### src/rtl/control_unit.sv
// Hardwired multi-cycle control sequencer for the single-bus CPU: fetch in T0-T2,
// per-opcode execute in T3-T7, HALT until reset. Strobes decode from state and opcode.
module control_unit #(
    parameter int unsigned REG_SIZE = 32
) (
    input  logic                clk,
    input  logic                reset,
    input  logic [REG_SIZE-1:0] ir,
    input  logic                con_ff,
    output logic                gra,
    output logic                grb,
    output logic                grc,
    output logic                r_in,
    output logic                r_out,
    output logic                ba_out,
    output logic                hi_in,
    output logic                hi_out,
    output logic                lo_in,
    output logic                lo_out,
    output logic                pc_in,
    output logic                pc_out,
    output logic                ir_in,
    output logic                z_in,
    output logic                z_high_out,
    output logic                z_low_out,
    output logic                c_out,
    output logic                y_in,
    output logic                mar_in,
    output logic                mdr_in,
    output logic                mdr_out,
    output logic                read,
    output logic                write,
    output logic                con_in,
    output logic [3:0]          alu_op,
    output logic                inc_pc,
    output logic                run
);

    localparam int unsigned OPC_W = 5;
    localparam int unsigned ALU_W = 4;

    localparam logic [ALU_W-1:0] ALU_ADD = ALU_W'(0);
    localparam logic [ALU_W-1:0] ALU_AND = ALU_W'(2);
    localparam logic [ALU_W-1:0] ALU_OR  = ALU_W'(3);
    localparam logic [ALU_W-1:0] ALU_MUL = ALU_W'(8);
    localparam logic [ALU_W-1:0] ALU_DIV = ALU_W'(9);
    localparam logic [ALU_W-1:0] ALU_NEG = ALU_W'(10);
    localparam logic [ALU_W-1:0] ALU_NOT = ALU_W'(11);

    typedef enum logic [3:0] {
        S_T0, S_T1, S_T2, S_T3, S_T4, S_T5, S_T6, S_T7, S_HALT
    } state_e;

    typedef enum logic [3:0] {
        C_LD, C_LDI, C_ST, C_ALU, C_IMM, C_MULDIV, C_UNARY,
        C_BR, C_JR, C_MFHI, C_MFLO, C_NOP, C_HALT
    } cls_e;

    state_e               state_q;
    state_e               state_d;
    cls_e                 cls;
    logic [OPC_W-1:0]     opc;
    logic [ALU_W-1:0]     op_alu;
    logic                 unused_ir;

    assign opc       = ir[REG_SIZE-1 -: OPC_W];
    assign unused_ir = ^ir[REG_SIZE-OPC_W-1:0];

    // Instruction class and the ALU operation the opcode asks for
    always_comb begin
        cls    = C_NOP;
        op_alu = ALU_ADD;
        case (opc)
            5'd0:                      cls = C_LD;
            5'd1:                      cls = C_LDI;
            5'd2:                      cls = C_ST;
            5'd3, 5'd4, 5'd5, 5'd6,
            5'd7, 5'd8, 5'd9, 5'd10: begin
                cls    = C_ALU;
                op_alu = ALU_W'(opc - OPC_W'(3));
            end
            5'd11: begin cls = C_IMM;    op_alu = ALU_ADD; end
            5'd12: begin cls = C_IMM;    op_alu = ALU_AND; end
            5'd13: begin cls = C_IMM;    op_alu = ALU_OR;  end
            5'd14: begin cls = C_MULDIV; op_alu = ALU_MUL; end
            5'd15: begin cls = C_MULDIV; op_alu = ALU_DIV; end
            5'd16: begin cls = C_UNARY;  op_alu = ALU_NEG; end
            5'd17: begin cls = C_UNARY;  op_alu = ALU_NOT; end
            5'd18:                     cls = C_BR;
            5'd19:                     cls = C_JR;
            5'd20:                     cls = C_MFHI;
            5'd21:                     cls = C_MFLO;
            5'd23:                     cls = C_HALT;
            default:                   cls = C_NOP;
        endcase
    end

    always_ff @(posedge clk) begin
        if (reset) begin
            state_q <= S_T0;
        end else begin
            state_q <= state_d;
        end
    end

    // Next step and strobe decode; reset blanks every output in the same cycle
    always_comb begin
        state_d    = state_q;
        gra        = 1'b0;
        grb        = 1'b0;
        grc        = 1'b0;
        r_in       = 1'b0;
        r_out      = 1'b0;
        ba_out     = 1'b0;
        hi_in      = 1'b0;
        hi_out     = 1'b0;
        lo_in      = 1'b0;
        lo_out     = 1'b0;
        pc_in      = 1'b0;
        pc_out     = 1'b0;
        ir_in      = 1'b0;
        z_in       = 1'b0;
        z_high_out = 1'b0;
        z_low_out  = 1'b0;
        c_out      = 1'b0;
        y_in       = 1'b0;
        mar_in     = 1'b0;
        mdr_in     = 1'b0;
        mdr_out    = 1'b0;
        read       = 1'b0;
        write      = 1'b0;
        con_in     = 1'b0;
        alu_op     = ALU_ADD;
        inc_pc     = 1'b0;
        run        = 1'b0;
        if (!reset) begin
            run = (state_q != S_HALT);
            case (state_q)
                S_T0: begin
                    pc_out  = 1'b1;
                    inc_pc  = 1'b1;
                    z_in    = 1'b1;
                    mar_in  = 1'b1;
                    state_d = S_T1;
                end
                S_T1: begin
                    z_low_out = 1'b1;
                    pc_in     = 1'b1;
                    read      = 1'b1;
                    mdr_in    = 1'b1;
                    state_d   = S_T2;
                end
                S_T2: begin
                    mdr_out = 1'b1;
                    ir_in   = 1'b1;
                    case (cls)
                        C_HALT:  state_d = S_HALT;
                        C_NOP:   state_d = S_T0;
                        default: state_d = S_T3;
                    endcase
                end
                S_T3: begin
                    state_d = S_T4;
                    case (cls)
                        C_LD, C_LDI, C_ST: begin
                            grb = 1'b1; ba_out = 1'b1; y_in = 1'b1;
                        end
                        C_ALU, C_IMM: begin
                            grb = 1'b1; r_out = 1'b1; y_in = 1'b1;
                        end
                        C_MULDIV: begin
                            gra = 1'b1; r_out = 1'b1; y_in = 1'b1;
                        end
                        C_UNARY: begin
                            grb = 1'b1; r_out = 1'b1; alu_op = op_alu; z_in = 1'b1;
                        end
                        C_BR: begin
                            gra = 1'b1; r_out = 1'b1; con_in = 1'b1;
                        end
                        C_JR: begin
                            gra = 1'b1; r_out = 1'b1; pc_in = 1'b1;
                            state_d = S_T0;
                        end
                        C_MFHI: begin
                            hi_out = 1'b1; gra = 1'b1; r_in = 1'b1;
                            state_d = S_T0;
                        end
                        C_MFLO: begin
                            lo_out = 1'b1; gra = 1'b1; r_in = 1'b1;
                            state_d = S_T0;
                        end
                        default: state_d = S_T0;
                    endcase
                end
                S_T4: begin
                    state_d = S_T5;
                    case (cls)
                        C_LD, C_LDI, C_ST: begin
                            c_out = 1'b1; z_in = 1'b1;
                        end
                        C_ALU: begin
                            grc = 1'b1; r_out = 1'b1; alu_op = op_alu; z_in = 1'b1;
                        end
                        C_IMM: begin
                            c_out = 1'b1; alu_op = op_alu; z_in = 1'b1;
                        end
                        C_MULDIV: begin
                            grb = 1'b1; r_out = 1'b1; alu_op = op_alu; z_in = 1'b1;
                        end
                        C_UNARY: begin
                            z_low_out = 1'b1; gra = 1'b1; r_in = 1'b1;
                            state_d = S_T0;
                        end
                        C_BR: begin
                            pc_out = 1'b1; y_in = 1'b1;
                        end
                        default: state_d = S_T0;
                    endcase
                end
                S_T5: begin
                    state_d = S_T6;
                    case (cls)
                        C_LD, C_ST: begin
                            z_low_out = 1'b1; mar_in = 1'b1;
                        end
                        C_LDI, C_ALU, C_IMM: begin
                            z_low_out = 1'b1; gra = 1'b1; r_in = 1'b1;
                            state_d = S_T0;
                        end
                        C_MULDIV: begin
                            z_low_out = 1'b1; lo_in = 1'b1;
                        end
                        C_BR: begin
                            c_out = 1'b1; z_in = 1'b1;
                        end
                        default: state_d = S_T0;
                    endcase
                end
                S_T6: begin
                    state_d = S_T0;
                    case (cls)
                        C_LD: begin
                            read = 1'b1; mdr_in = 1'b1;
                            state_d = S_T7;
                        end
                        C_ST: begin
                            gra = 1'b1; r_out = 1'b1; mdr_in = 1'b1;
                            state_d = S_T7;
                        end
                        C_MULDIV: begin
                            z_high_out = 1'b1; hi_in = 1'b1;
                        end
                        C_BR: begin
                            z_low_out = con_ff;
                            pc_in     = con_ff;
                        end
                        default: state_d = S_T0;
                    endcase
                end
                S_T7: begin
                    state_d = S_T0;
                    case (cls)
                        C_LD: begin
                            mdr_out = 1'b1; gra = 1'b1; r_in = 1'b1;
                        end
                        C_ST:    write = 1'b1;
                        default: state_d = S_T0;
                    endcase
                end
                S_HALT:  state_d = S_HALT;
                default: state_d = S_T0;
            endcase
        end
    end

endmodule

### config.mk
export PLATFORM = asap7
export DESIGN_NAME = control_unit
export DESIGN_NICKNAME = d
export VERILOG_FILES = /design/src/rtl/control_unit.sv
export SDC_FILE = /design/constraint.sdc
export NUM_CORES = 1
export LEC_CHECK = 0
export BUFFER_PORTS_ARGS = -buffer_cell BUFx2_ASAP7_75t_R
export CAP_MARGIN = 15
export CORE_MARGIN = 1
export CORE_UTILIZATION = 41
export CORNER = BC
export CTS_CLUSTER_SIZE = 12
export DETAILED_ROUTE_END_ITERATION = 10
export GPL_TIMING_DRIVEN = 0
export HOLD_SLACK_MARGIN = 3.0
export PLACE_DENSITY_LB_ADDON = 0.1
export SLEW_MARGIN = 20
export SYNTH_ARGS = -nofsm -noshare
export SYNTH_HDL_FRONTEND = slang
export SYNTH_SLANG_ARGS = --single-unit
### constraint.sdc
# times in ps, capacitances in fF
create_clock -name clk -period 168 [get_ports clk]
set_input_delay 16.8 -clock clk [delete_from_list [all_inputs] [get_ports clk]]
set_output_delay 16.8 -clock clk [all_outputs]
set_load 1 [all_outputs]
### asap7_excerpts/config.mk
# Some lines of asap7/config.mk
# The design's config.mk overrides what is set with ?=.
export DONT_USE_CELLS          = *x1p*_ASAP7* *xp*_ASAP7*
export DONT_USE_CELLS          += SDF* ICG*
export PLACE_DENSITY ?= 0.60
export MIN_ROUTING_LAYER       ?= M2
export MIN_CLK_ROUTING_LAYER   ?= M4
export MAX_ROUTING_LAYER       ?= M7
### asap7_excerpts/tech.lef
# Some lines of asap7/lef/asap7_tech_1x_201209.lef
LAYER M1
  TYPE ROUTING ;
  DIRECTION VERTICAL ;
  PITCH 0.036 ;
  WIDTH 0.018 ;
END M1
LAYER M2
  TYPE ROUTING ;
  DIRECTION HORIZONTAL ;
  WIDTH 0.018 ;
  PITCH 0.045 0.036 ;
END M2
LAYER M3
  TYPE ROUTING ;
  DIRECTION VERTICAL ;
  PITCH 0.036 ;
  WIDTH 0.018 ;
END M3
LAYER M4
  TYPE ROUTING ;
  DIRECTION HORIZONTAL ;
  PITCH 0.048 ;
  WIDTH 0.024 ;
END M4
LAYER M5
  TYPE ROUTING ;
  DIRECTION VERTICAL ;
  PITCH 0.048 ;
  WIDTH 0.024 ;
END M5
LAYER M6
  TYPE ROUTING ;
  DIRECTION HORIZONTAL ;
  PITCH 0.064 ;
  WIDTH 0.032 ;
END M6
LAYER M7
  TYPE ROUTING ;
  DIRECTION VERTICAL ;
  PITCH 0.064 ;
  WIDTH 0.032 ;
  TYPE ROUTING ;
  DIRECTION VERTICAL ;
END M7
# Some lines of asap7/lef/asap7sc7p5t_28_R_1x_220121a.lef
SITE asap7sc7p5t
  CLASS CORE ;
  SIZE 0.054 BY 0.270 ;
END asap7sc7p5t
### asap7_excerpts/setRC.tcl
# Some lines of asap7/setRC.tcl
# Resistance in kohm and capacitance in fF, per um of wire. Final timing uses extracted values instead.
set_layer_rc -layer M2 -resistance 4.62311E-02 -capacitance 1.84542E-01
set_layer_rc -layer M3 -resistance 3.63251E-02 -capacitance 1.53955E-01
set_layer_rc -layer M4 -resistance 2.03083E-02 -capacitance 1.89434E-01
set_layer_rc -layer M5 -resistance 1.93005E-02 -capacitance 1.71593E-01
set_layer_rc -layer M6 -resistance 1.18619E-02 -capacitance 1.76146E-01
set_layer_rc -layer M7 -resistance 1.25311E-02 -capacitance 1.47030E-01
set_wire_rc -signal -resistance 3.23151E-02 -capacitance 1.73323E-01
set_wire_rc -clock -resistance 5.13971E-02 -capacitance 1.44549E-01
### asap7_excerpts/cells.lib
/* An excerpt, not the whole library; the values are those that the flow read. Cells: for some kinds
   of gate, the type with the most total area after synthesis (run 1). Some cells of the worst setup
   path after synthesis (run 1) are included. Delay tables are given for some arcs of that path.
   Further tables are examples, with their first few index points only. All files have the units and
   conditions of the first. Other cells, attributes and tables are omitted. */
/* asap7/lib/NLDM/asap7sc7p5t_AO_RVT_FF_nldm_211120.lib.gz */
library (asap7sc7p5t_AO_RVT_FF_nldm_211120) {
  delay_model : table_lookup;
  capacitive_load_unit (1,ff);
  leakage_power_unit : "1pW";
  time_unit : "1ps";
  voltage_unit : "1V";
  input_threshold_pct_fall : 50;
  input_threshold_pct_rise : 50;
  nom_temperature : 0;
  nom_voltage : 0.77;
  output_threshold_pct_fall : 50;
  output_threshold_pct_rise : 50;
  slew_lower_threshold_pct_fall : 10;
  slew_lower_threshold_pct_rise : 10;
  slew_upper_threshold_pct_fall : 90;
  slew_upper_threshold_pct_rise : 90;
  operating_conditions (PVT_0P77V_0C) {
    process : 1;
    temperature : 0;
    voltage : 0.77;
  }
  cell (AO21x1_ASAP7_75t_R) {
    area : 0.08748;
    leakage_power () {
      value : 82.0151;
    }
    pin (Y) {
      direction : output;
      function : "(A1 * A2) + (B)";
    }
    pin (A1) {
      direction : input;
      capacitance : 0.620008;
      rise_capacitance : 0.620008;
      fall_capacitance : 0.611597;
    }
    pin (A2) {
      direction : input;
      capacitance : 0.634173;
      rise_capacitance : 0.634173;
      fall_capacitance : 0.634001;
    }
    pin (B) {
      direction : input;
      capacitance : 0.634463;
      rise_capacitance : 0.626818;
      fall_capacitance : 0.634463;
    }
  }
}
/* asap7/lib/NLDM/asap7sc7p5t_INVBUF_RVT_FF_nldm_220122.lib.gz */
library (asap7sc7p5t_INVBUF_RVT_FF_nldm_211120) {
  lu_table_template (delay_template_7x7_x1) {
    variable_1 : input_net_transition;
    variable_2 : total_output_net_capacitance;
  }
  cell (BUFx3_ASAP7_75t_R) {
    area : 0.08748;
    pin (Y) {
      direction : output;
      function : "A";
      timing () {
        related_pin : "A";
        timing_sense : positive_unate;
        timing_type : combinational;
        cell_rise (delay_template_7x7_x1) {
          index_1 ("5, 10, 20, 40, 80, 160, 320");
          index_2 ("1.44, 2.88, 5.76, 11.52, 23.04, 46.08, 92.16");
          values ( \
            "11.5991, 13.2707, 16.1685, 21.4832, 31.7658, 52.1587, 92.8633", \
            "13.1278, 14.7776, 17.6644, 22.9715, 33.2555, 53.6453, 94.3518", \
            "15.8255, 17.495, 20.3944, 25.6585, 35.9459, 56.3511, 97.0527", \
            "19.397, 21.1285, 24.0605, 29.4169, 39.6587, 60.0748, 100.767", \
            "24.01, 25.8579, 28.8689, 34.2457, 44.549, 64.9698, 105.804", \
            "29.7434, 31.8028, 35.0564, 40.4207, 50.6544, 71.1613, 111.883", \
            "36.184, 38.5544, 42.1955, 48.0169, 58.3653, 78.6883, 119.356" \
          );
        }
      }
    }
    pin (A) {
      direction : input;
      capacitance : 0.693513;
      rise_capacitance : 0.693366;
      fall_capacitance : 0.693513;
    }
  }
}
/* asap7/lib/NLDM/asap7sc7p5t_OA_RVT_FF_nldm_211120.lib.gz */
library (asap7sc7p5t_OA_RVT_FF_nldm_211120) {
  cell (OA21x2_ASAP7_75t_R) {
    area : 0.10206;
    leakage_power () {
      value : 118.393;
    }
    pin (Y) {
      direction : output;
      function : "(A1 * B) + (A2 * B)";
    }
    pin (A1) {
      direction : input;
      capacitance : 0.618357;
      rise_capacitance : 0.61012;
      fall_capacitance : 0.618357;
    }
    pin (A2) {
      direction : input;
      capacitance : 0.64849;
      rise_capacitance : 0.64849;
      fall_capacitance : 0.648421;
    }
    pin (B) {
      direction : input;
      capacitance : 0.636321;
      rise_capacitance : 0.636321;
      fall_capacitance : 0.629252;
    }
  }
}
/* asap7/lib/NLDM/asap7sc7p5t_SIMPLE_RVT_FF_nldm_211120.lib.gz */
library (asap7sc7p5t_SIMPLE_RVT_FF_nldm_250407) {
  cell (OR3x1_ASAP7_75t_R) {
    area : 0.08748;
    cell_leakage_power : 72.8067;
    leakage_power () {
      value : 72.8067;
    }
    pin (Y) {
      direction : output;
      function : "(A) + (B) + (C)";
    }
    pin (A) {
      direction : input;
      capacitance : 0.653695;
      rise_capacitance : 0.653695;
      fall_capacitance : 0.652467;
    }
    pin (B) {
      direction : input;
      capacitance : 0.613187;
      rise_capacitance : 0.60146;
      fall_capacitance : 0.613187;
    }
    pin (C) {
      direction : input;
      capacitance : 0.646268;
      rise_capacitance : 0.633163;
      fall_capacitance : 0.646268;
    }
  }
}
/* asap7/lib/NLDM/asap7sc7p5t_SEQ_RVT_FF_nldm_220123.lib */
library (asap7sc7p5t_SEQ_RVT_FF_nldm_220123) {
  lu_table_template (delay_template_7x7) {
    variable_1 : input_net_transition;
    variable_2 : total_output_net_capacitance;
  }
  power_lut_template (passive_power_template_7x1) {
    variable_1 : input_transition_time;
  }
  cell (DFFHQNx1_ASAP7_75t_R) {
    area : 0.2916;
    leakage_power () {
      value : 150.698;
    }
    pin (QN) {
      direction : output;
      function : "IQN";
      timing () {
        related_pin : "CLK";
        timing_sense : non_unate;
        timing_type : rising_edge;
        cell_rise (delay_template_7x7) {
          index_1 ("5, 10, 20, 40, 80, 160, 320");
          index_2 ("0.72, 1.44, 2.88, 5.76, 11.52, 23.04, 46.08");
          values ( \
            "33.7549, 37.0862, 42.5329, 51.6495, 67.6078, 98.0141, 158.312", \
            "35.3278, 38.6193, 44.0722, 53.2093, 69.1807, 99.5755, 159.863", \
            "37.8917, 41.225, 46.6707, 55.7888, 71.7458, 102.15, 162.447", \
            "41.5975, 44.9369, 50.3807, 59.4977, 75.4545, 105.863, 166.15", \
            "46.4214, 49.7606, 55.2055, 64.3239, 80.2705, 110.691, 170.977", \
            "52.6827, 56.0193, 61.4665, 70.5944, 86.5556, 116.977, 177.287", \
            "60.1412, 63.481, 68.9239, 78.0464, 94.0076, 124.42, 184.711" \
          );
        }
      }
    }
    pin (CLK) {
      direction : input;
      capacitance : 0.52201;
      rise_capacitance : 0.517449;
      fall_capacitance : 0.52201;
      internal_power () {
        when : "(!D * !QN)";
        fall_power (passive_power_template_7x1) {
          index_1 ("5, 10");
          values ( \
            "0.729938, 0.724046" \
          );
        }
      }
    }
    pin (D) {
      direction : input;
      capacitance : 0.62135;
      rise_capacitance : 0.62135;
      fall_capacitance : 0.619256;
    }
    ff (IQN,IQNN) {
      clocked_on : "CLK";
      next_state : "!D";
    }
  }
}
# The excerpt's cells in the synthesized netlist (run 1)

Instances and area:

| library cell     | count | area of all instances (um2) |
|---|---|---|
| DFFHQNx1         | 4     | 1.166 |
| OR3x1            | 13    | 1.137 |
| AO21x1           | 12    | 1.050 |
| OA21x2           | 9     | 0.919 |
| BUFx3            | 5     | 0.437 |
| other types (30) | 110   | 10.556 |
| total            | 153   | 15.265 |

# Cell delays on the worst setup path before layout (run 1)

OpenSTA, ideal clock, no wires.

Path type: register to output
Clock arrival at the launching flip-flop: 0.0 ps

Arcs:

| library cell | pins      | edges        | input slew (ps) | fanout | load (fF) | arc delay (ps) | output arrival (ps) |
|---|---|---|---|---|---|---|---|
| DFFHQNx1     | CLK to QN | rise to rise | 0.0             | 1      | 0.69      | 32.1           | 32.1 |
| BUFx3        | A to Y    | rise to rise | 12.4            | 9      | 6.04      | 18.6           | 50.6 |
| INVx1        | A to Y    | rise to fall | 15.3            | 6      | 3.67      | 14.8           | 65.4 |
| OR4x1        | C to Y    | fall to fall | 20.8            | 6      | 4.17      | 38.9           | 104.4 |
| OR4x1        | B to Y    | fall to fall | 26.8            | 1      | 0.63      | 27.8           | 132.2 |
| AND3x1       | C to Y    | fall to fall | 9.7             | 2      | 2.18      | 16.8           | 148.9 |
| OAI21x1      | A2 to Y   | fall to rise | 13.0            | 1      | 1.00      | 10.1           | 159.0 |

Arrival time: 159.0 ps
Required time: 151.2 ps
Slack: -7.8 ps

==> results.json, run 1 <==
{
  "post_dp_cell_area_um2": 19.00,
  "row_count": 22,
  "required_ps": 151,
  "final_common_cell": "BUFx3",
  "finalHoldViolCount": 0,
  "synth_xor_area_share_pct": 3.152,
  "critPathArrivalTime_ps": 188,
  "ys_warn_count": 1,
  "clk_latency_ps": 25,
  "holdWs_ps": 41.73,
  "clk_pin_slew_ps": 7,
  "r2r-end": "state_q[0]",
  "synth_fa_ha_area_share_pct": 0.8596,
  "synth-simple-area-share_pct": 45.85,
  "maxCapViolations": 0,
  "start_kind": "flip-flop",
  "path_class": "flip-flop to primary output",
  "wl_um": 435,
  "cts_tree": "done",
  "grt_use_total_pct": 7.823,
  "largest_reg_flops": 4,
  "grt_pass1_vias": 1527,
  "drc_errors": 0,
  "use_m2_pct": 18.96,
  "die_y_um": 8.101,
  "grt_busiest_layer": "M2",
  "drt-initial-drc-count": 33,
  "p_total_mw": 0.2457,
  "fin_crit_ps": 204.7,
  "fp.coreArea_um2": 35.93,
  "rsz0062_at_grt": "yes",
  "drtAntennaViolNets": 0,
  "final_cell_mix": "44 x BUFx3, 13 x BUFx2, 12 x AO21x1",
  "cts_buffers": 3,
  "clock-sinks": 4,
  "layout-drive-gt1-share_pct": 55.94,
  "ir_drop_mv": 4.502,
  "syn_inst": 153,
  "timing.final.ws_setup_ps": -36.71,
  "syn2layout_area_growth_pct": 40.02,
  "reg2reg_slack_ps": 0.3,
  "place_hpwl_um": 322.8,
  "tightestPinTransition_ps": 56.30,
  "yosysSeqAreaShare_pct": 7.641,
  "reg_top3": "state_q (4)",
  "grt_max_degree": 11,
  "end_kind": "primary output",
  "status": "finished, violations left",
  "gp_congestion": 0.5355,
  "wl_per_cell_um": 1.768,
  "syn_area_um2": 15.27,
  "initial_utilization_pct": 42.49,
  "max_slew_margin_pct": 82.41,
  "hp-start": "ir[31]",
  "setup_violations": 29,
  "clock_tree.root_cell": "BUFx2",
  "finalClockSkew_ps": 1.036,
  "port_buffers": 33,
  "antenna_cells": 0,
  "synth_nets": 188,
  "r2r-start": "state_q[2]",
  "cts_max_level": 1,
  "use_m4_pct": 3.059,
  "gr-usage-m3_pct": 14.62,
  "nNetsFinal": 239,
  "p_leak_nw": 16.35,
  "ys_ff_latch": 4,
  "dpl_worst_slack_ps": -25.33,
  "p_per_area_mw_per_mm2": 11500,
  "synth_comb_area_leader": "simple AND/OR/NAND/NOR gates",
  "clockBufferDepth": 2,
  "largest_register": "state_q",
  "holdPathEnd": "state_q[3]",
  "reg2reg_depth": 7,
  "firstDrtPassIters": 2,
  "synth-compound-area-share_pct": 29.70,
  "period_share_pct": 121.9,
  "hold_buffers": 0,
  "ys_types": 35,
  "fin_setup_tns_ps": -650.1,
  "final_area_um2": 21.37,
  "worstHoldPathCells": 4,
  "ioPinCount": 65,
  "hold_class": "input pin to flip-flop",
  "vias_per_cell": 6.833,
  "via_count": 1681,
  "dieArea_um2": 65.63,
  "fp.dieW_um": 8.101,
  "timing.final.max_slew_violations": 0,
  "syn_area_per_cell_um2": 0.09977,
  "cp_max_fo": 9,
  "clock.fmax_mhz": 4885,
  "grt_pass1_wl_um": 689,
  "violations": "negative setup slack",
  "grt_remaining_overflow": 0
}
-- where the power goes --
group | internal [mW] | leakage [nW] | switching [mW]
clock | 0.0235 | 0.130 | 0.0142
sequential | 0.0417 | 0.650 | 0.00264
combinational | 0.0811 | 15.6 | 0.0825
total | 0.146 | 16.3 | 0.0993
-- how the worst max path moves through the flow --
stage	cells past startpoint	to	start	slack, ps
2_1_floorplan	6	gra	state_q[3]	-0.5
3_3_place_gp	7	gra	state_q[3]	-26
3_5_place_dp	7	gra	state_q[3]	-25
4_1_cts	7	alu_op[0]	state_q[2]	-35
5_1_grt	6	alu_op[0]	state_q[1]	-41
6_report	6	gra	state_q[2]	-37
-- synthesized netlist by cell type --
cell	count	area, um2
AND2x2	9	0.7873
BUFx3	5	0.4374
AO21x1	12	1.050
NAND2x1	8	0.6998
OR2x2	4	0.3499
OR3x2	1	0.1021
OR3x1	13	1.137
BUFx6f	1	0.1458
AO33x2	1	0.1458
AO21x2	1	0.1021
OA22x2	2	0.2916
OAI22x1	2	0.2916
AOI21x1	6	0.6998
OAI21x1	1	0.1166
INVx2	3	0.1750
AND5x1	3	0.3499
BUFx2	8	0.5832
MAJx2	1	0.1312
OA222x2	1	0.1750
NOR2x2	1	0.1458
AO32x1	2	0.2333
OR5x1	3	0.3499
AND2x4	1	0.1458
INVx1	14	0.6124
XOR2x2	1	0.1604
OA31x2	1	0.2187
AND4x1	5	0.5103
NOR2x1	10	0.8748
OA21x2	9	0.9185
XNOR2x2	2	0.3208
AOI211x1	1	0.1750
AND3x1	6	0.5249
OA211x2	1	0.1166
DFFHQNx1	4	1.166
OR4x1	10	1.021
-- cell families (layout without fill, tap and decap cells) --
group / Yosys count / count (layout)
AOI/OAI and AO/OA: 40 / 40
xor gates and xnor gates: 3 / 3
and+or+nand+nor: 74 / 74
adders and majority gates: 1 / 1
DFF: 4 / 4
buffers and inverters: 31 / 80
-- layout make-up --
type,instances,area [um2]
clock buffer,3,0.2187
fill,217,14.55
multi-input combinational,118,12.38
sequential,4,1.166
timing repair buffer,46,4.112
tap,44,1.283
buffer,14,1.341
inverter,17,0.8748
-- what timing repair did --
action | CTS | global route
cloned | 0 | 1
pin swaps | 18 | 11
setup endpoints to repair | 29 | 32
gates resized for setup | 29 | 18
setup buffers | 12 | 0
-- critical path: stages, from the launching register on --
cell      delay [ps]
DFFHQNx1          38
BUFx3             22
OR4x2             35
OR4x1             25
AND3x2            16
OAI21x1            9
BUFx3             15
-- per-layer routing --
metal / wire length [um] / part of all wire (%) / vias up
M2: 169 / 39 / 882
M5: 11 / 2.5 / 0
M7: 0 / 0 / -
M6: 0 / 0 / 0
M3: 197 / 45 / 134
M1: - / - / 652
M4: 57 / 13 / 13
-- stage by stage --
step | utilization (%) | instances
2_1_floorplan | - | 153
3_3_place_gp | 52.88 | 230
3_5_place_dp | 52.88 | 230
4_1_cts | 58.44 | 245
5_1_grt | 59.50 | 246
6_report | 59.50 | 246
Note: power is estimated with default switching activity, not from simulation.
==> run 2: changes to the inputs <==
clock period = 170 ps   (was 168 ps; I/O delays follow)
==> results.json, run 2 (same netlist as run 1, synthesis figures left out) <==
{
  "post_dp_cell_area_um2": 18.97,
  "multi_input_area_um2": 12.54,
  "drt-initial-drc-count": 26,
  "die_y_um": 8.101,
  "end_kind": "primary output",
  "ir_drop_mv": 4.811,
  "maxCapViolations": 0,
  "path_cells": "BUFx6f -> INVx4 -> OR4x1 -> OR4x1 -> AND2x2 -> OAI21x1 -> BUFx3",
  "initial_utilization_pct": 42.49,
  "violations": "negative setup slack",
  "fp.coreArea_um2": 35.93,
  "tightestPinTransition_ps": 54.24,
  "fin_crit_ps": 206.1,
  "via_count": 1662,
  "clock_tree.root_cell": "BUFx2",
  "firstDrtPassIters": 3,
  "crit_path_frequent_cell": "OR4x1",
  "layout-drive-gt1-share_pct": 57.56,
  "gp_congestion": 0.5171,
  "period_share_pct": 121.2,
  "final_common_cell": "BUFx3",
  "clockBufferDepth": 2,
  "path_class": "flip-flop to primary output",
  "ioPinCount": 65,
  "clock.fmax_mhz": 4853,
  "crit_slowest_cell": "DFFHQNx1",
  "place_hpwl_um": 325.8,
  "final_cell_mix": "46 x BUFx3, 13 x BUFx2, 12 x AO21x1",
  "wl_per_cell_um": 1.771,
  "clk_latency_ps": 25,
  "setup_violations": 30,
  "drtAntennaViolNets": 0,
  "finalHoldViolCount": 0,
  "p_leak_nw": 17.16,
  "max_slew_margin_pct": 83.05,
  "cts_max_level": 1,
  "timing.final.ws_setup_ps": -36.05,
  "status": "finished, violations left",
  "fp.dieW_um": 8.101,
  "drc_errors": 0,
  "syn2layout_area_growth_pct": 43.56,
  "critPathArrivalTime_ps": 189,
  "grt_remaining_overflow": 0,
  "grt_use_total_pct": 8.218,
  "reg_top3": "state_q (4)",
  "cts_tree": "done",
  "largest_register": "state_q",
  "grt_pass1_wl_um": 715,
  "fillers": 233,
  "required_ps": 153,
  "cts_buffers": 3,
  "p_total_mw": 0.2493,
  "rsz0062_at_grt": "yes",
  "grt_max_degree": 11,
  "fin_setup_tns_ps": -623.3,
  "vias_per_cell": 6.675,
  "nNetsFinal": 242,
  "p_per_area_mw_per_mm2": 11370,
  "hold_class": "input pin to flip-flop",
  "m2Wirelength_um": 167,
  "wl_m4_um": 61,
  "port_buffers": 33,
  "grt_pass1_vias": 1554,
  "dpl_worst_slack_ps": -24.45,
  "timing.final.max_slew_violations": 0,
  "clk_pin_slew_ps": 7,
  "cp_max_fo": 5,
  "start_kind": "flip-flop",
  "regArea_um2": 1.166,
  "final_area_um2": 21.91,
  "reg2reg_slack_ps": 2,
  "finalClockSkew_ps": 0.8190,
  "dieArea_um2": 65.63,
  "clock-sinks": 4,
  "wl_m3_um": 202,
  "critPathTopFamily": "simple AND/OR/NAND/NOR gates",
  "antenna_cells": 0,
  "fin_util_pct": 61.00,
  "largest_reg_flops": 4,
  "cp_slowest_stage_delay_ps": 42,
  "wl_um": 441,
  "row_count": 22,
  "crit_buf_inv": 3
}
run 2: worst register-to-register path, stage by stage (launching register included):
cell	delay [ps]
DFFHQNx1	38
BUFx6f	17
NAND2x2	10
BUFx3	16
OR3x2	29
AO21x1	23
NAND2x1	9
OA21x2	16
run 2: path summary, 6_finish.rpt:
check        startpoint          to  depth (start not counted)
min              ir[31]  state_q[3]                          4
max reg2reg  state_q[3]  state_q[1]                          7
min reg2reg  state_q[3]  state_q[3]                          3
max          state_q[0]         gra                          7
run 2: metrics by stage:
stage | instances | hold slack (ps)
finish | 249 | 42.03
global route | 249 | 42.15
CTS | 248 | 41.82
detailed placement | 230 | 67.19
global placement | 230 | 67.85
floorplan | 153 | 59.23
run 2: per-layer routing:
layer	part of all wire, %	vias up	global-route usage [%]
M7	0	-	0
M2	38	852	20.31
M1	-	658	-
M6	0	0	0
M3	46	141	15.20
M5	2.3	0	1.311
M4	14	11	3.184
run 2: power breakdown:
group | internal [mW] | total (mW) | leakage (nW) | switching, mW
Clock | 0.0232 | 0.0368 | 0.130 | 0.0136
Sequential | 0.0412 | 0.0437 | 0.650 | 0.00245
Combinational | 0.0850 | 0.169 | 16.4 | 0.0837
run 2: area by class of cell:
class | instances | area share, %
plain buffers | 14 | 6.121
multi-input cells | 118 | 57.22
flip-flops and latches | 4 | 5.323
well taps | 44 | 5.855
inverters | 17 | 4.258
repair buffers | 49 | 20.23
clock buffers | 3 | 0.9980
run 2: timing repair:
item | 4_1_cts | 5_1_grt
setup buffers | 14 | 1
endpoints found under the hold margin | 0 | 0
resized for setup | 49 | 8
pin swaps | 21 | 11
endpoints found under the setup margin | 29 | 30
hold buffers | 0 | 0
gates cloned | 1 | 0
==> run 3: changes to the inputs <==
BUFFER_PORTS_ARGS = -buffer_cell BUFx4_ASAP7_75t_R   (was -buffer_cell BUFx2_ASAP7_75t_R)
==> results.json, run 3 (same netlist as run 1, synthesis figures left out) <==
{
  "drtAntennaViolNets": 0,
  "largest_register": "state_q",
  "cts_buffers": 3,
  "seq_power_share_pct": 17.8,
  "wl_m4_um": 54,
  "cp_max_fo": 10,
  "largest_reg_flops": 4,
  "required_ps": 153,
  "final_cell_mix": "16 x BUFx4, 15 x BUFx3, 12 x BUFx6f, 12 x OR3x1, 12 x AO21x1",
  "max_slew_margin_pct": 82.54,
  "cts_tree": "done",
  "clk_pin_slew_ps": 7,
  "via_count": 1679,
  "final_common_cell": "BUFx4",
  "dieArea_um2": 65.63,
  "drc_errors": 0,
  "clk_latency_ps": 25,
  "period_share_pct": 120.8,
  "finalHoldViolCount": 0,
  "start_kind": "flip-flop",
  "clock_tree.root_cell": "BUFx2",
  "maxCapViolations": 0,
  "antenna_cells": 0,
  "firstDrtPassIters": 2,
  "p_leak_nw": 17.46,
  "gp_congestion": 0.5275,
  "path_class": "flip-flop to primary output",
  "clockBufferDepth": 2,
  "finalClockSkew_ps": 1.086,
  "p_per_area_mw_per_mm2": 10990,
  "timing.final.ws_setup_ps": -35.37,
  "clock-sinks": 4,
  "p_comb_share_pct": 67.0,
  "grt_use_total_pct": 8.001,
  "port_buffers": 33,
  "power_switching_mw": 0.09673,
  "grt_max_degree": 11,
  "layout-drive-gt1-share_pct": 54.73,
  "reg_top3": "state_q (4)",
  "p_int_mw": 0.1477,
  "ir_drop_mv": 4.802,
  "die_y_um": 8.101,
  "p_total_mw": 0.2445,
  "fillers": 205,
  "clock.fmax_mhz": 4869,
  "violations": "negative setup slack",
  "m2Wirelength_um": 169,
  "fp.coreArea_um2": 35.93,
  "critPathArrivalTime_ps": 188,
  "place_hpwl_um": 328.7,
  "tightestPinTransition_ps": 55.87,
  "nNetsFinal": 238,
  "wl_m3_um": 194,
  "multi_input_area_um2": 12.38,
  "grt_pass1_wl_um": 695,
  "vias_per_cell": 6.853,
  "top_layer": "M5",
  "regArea_um2": 1.166,
  "fin_util_pct": 61.89,
  "wl_um": 428,
  "status": "finished, violations left",
  "timing.final.max_slew_violations": 0,
  "p_clk_share_pct": 15.3,
  "wl_per_cell_um": 1.747,
  "ioPinCount": 65,
  "initial_utilization_pct": 42.49,
  "drt-initial-drc-count": 43,
  "rsz0062_at_grt": "yes",
  "fin_crit_ps": 205.4,
  "hold_class": "input pin to flip-flop",
  "switching_share_pct": 39.57,
  "fp.dieW_um": 8.101,
  "row_count": 22,
  "end_kind": "primary output",
  "syn2layout_area_growth_pct": 45.66,
  "grt_pass1_vias": 1478,
  "grt_remaining_overflow": 0,
  "cts_max_level": 1,
  "setup_violations": 27
}
==> run 3: per-layer routing <==
metal / GRT usage, % / vias to the layer above
M1: - / 650
M2: 20.06 / 873
M5: 1.245 / 0
M4: 2.871 / 13
M6: 0 / 0
M7: 0 / -
M3: 14.77 / 143
==> run 3: final timing paths <==
| path | start | to | slack [ps] | cells past startpoint |
|---|---|---|---|---|
| hold / removal | ir[31] | state_q[3] | 42 | 4 |
| setup / recovery | state_q[1] | alu_op[0] | -35 | 6 |
| setup reg to reg | state_q[2] | state_q[2] | 4 | 6 |
| hold reg to reg | state_q[3] | state_q[3] | 65 | 3 |
==> run 3: area by class of cell <==
type / count / area share [%]
Buffer: 14 / 5.967
Clock buffer: 3 / 0.9836
Inverter: 17 / 3.803
Multi-Input combinational cell: 118 / 55.67
Sequential cell: 4 / 5.246
Tap cell: 44 / 5.770
Timing Repair Buffer: 45 / 22.56
==> run 3: timing repair <==
item,CTS,global route
hold buffers,0,0
gates resized for setup,35,7
setup buffers,10,2
pin swaps,17,12
setup endpoints to repair,30,30
==> run 3: stage by stage <==
step	area, um2	hold slack, ps	setup TNS (ps)	std cells	setup slack, ps
2_1_floorplan	15.28	59.23	0	153	0.1117
3_3_place_gp	19.93	67.60	-304.2	230	-29.01
3_5_place_dp	19.93	67.45	-305.2	230	-29.48
4_1_cts	21.90	41.71	-682.4	243	-36.75
5_1_grt	22.23	43.15	-832.4	245	-39.82
6_report	22.23	42.40	-705.7	245	-35.37
==> run 3: worst max-delay path, cell delays in order (launching register included) <==
cell and delay, ps:
DFFHQNx1 40, BUFx3 22, OR5x1 33, AO21x2 24
OR3x1 24, INVx2 6, BUFx6f 11
==> run 3: power by group through the flow <==
stage	combinational, mW	clock [mW]	sequential [mW]
after floorplan	0.111	0	0.0436
after global placement	0.147	0	0.0437
after detailed placement	0.147	0	0.0437
after CTS	0.162	0.0374	0.0433
after global routing	0.170	0.0397	0.0436
final	0.164	0.0373	0.0435
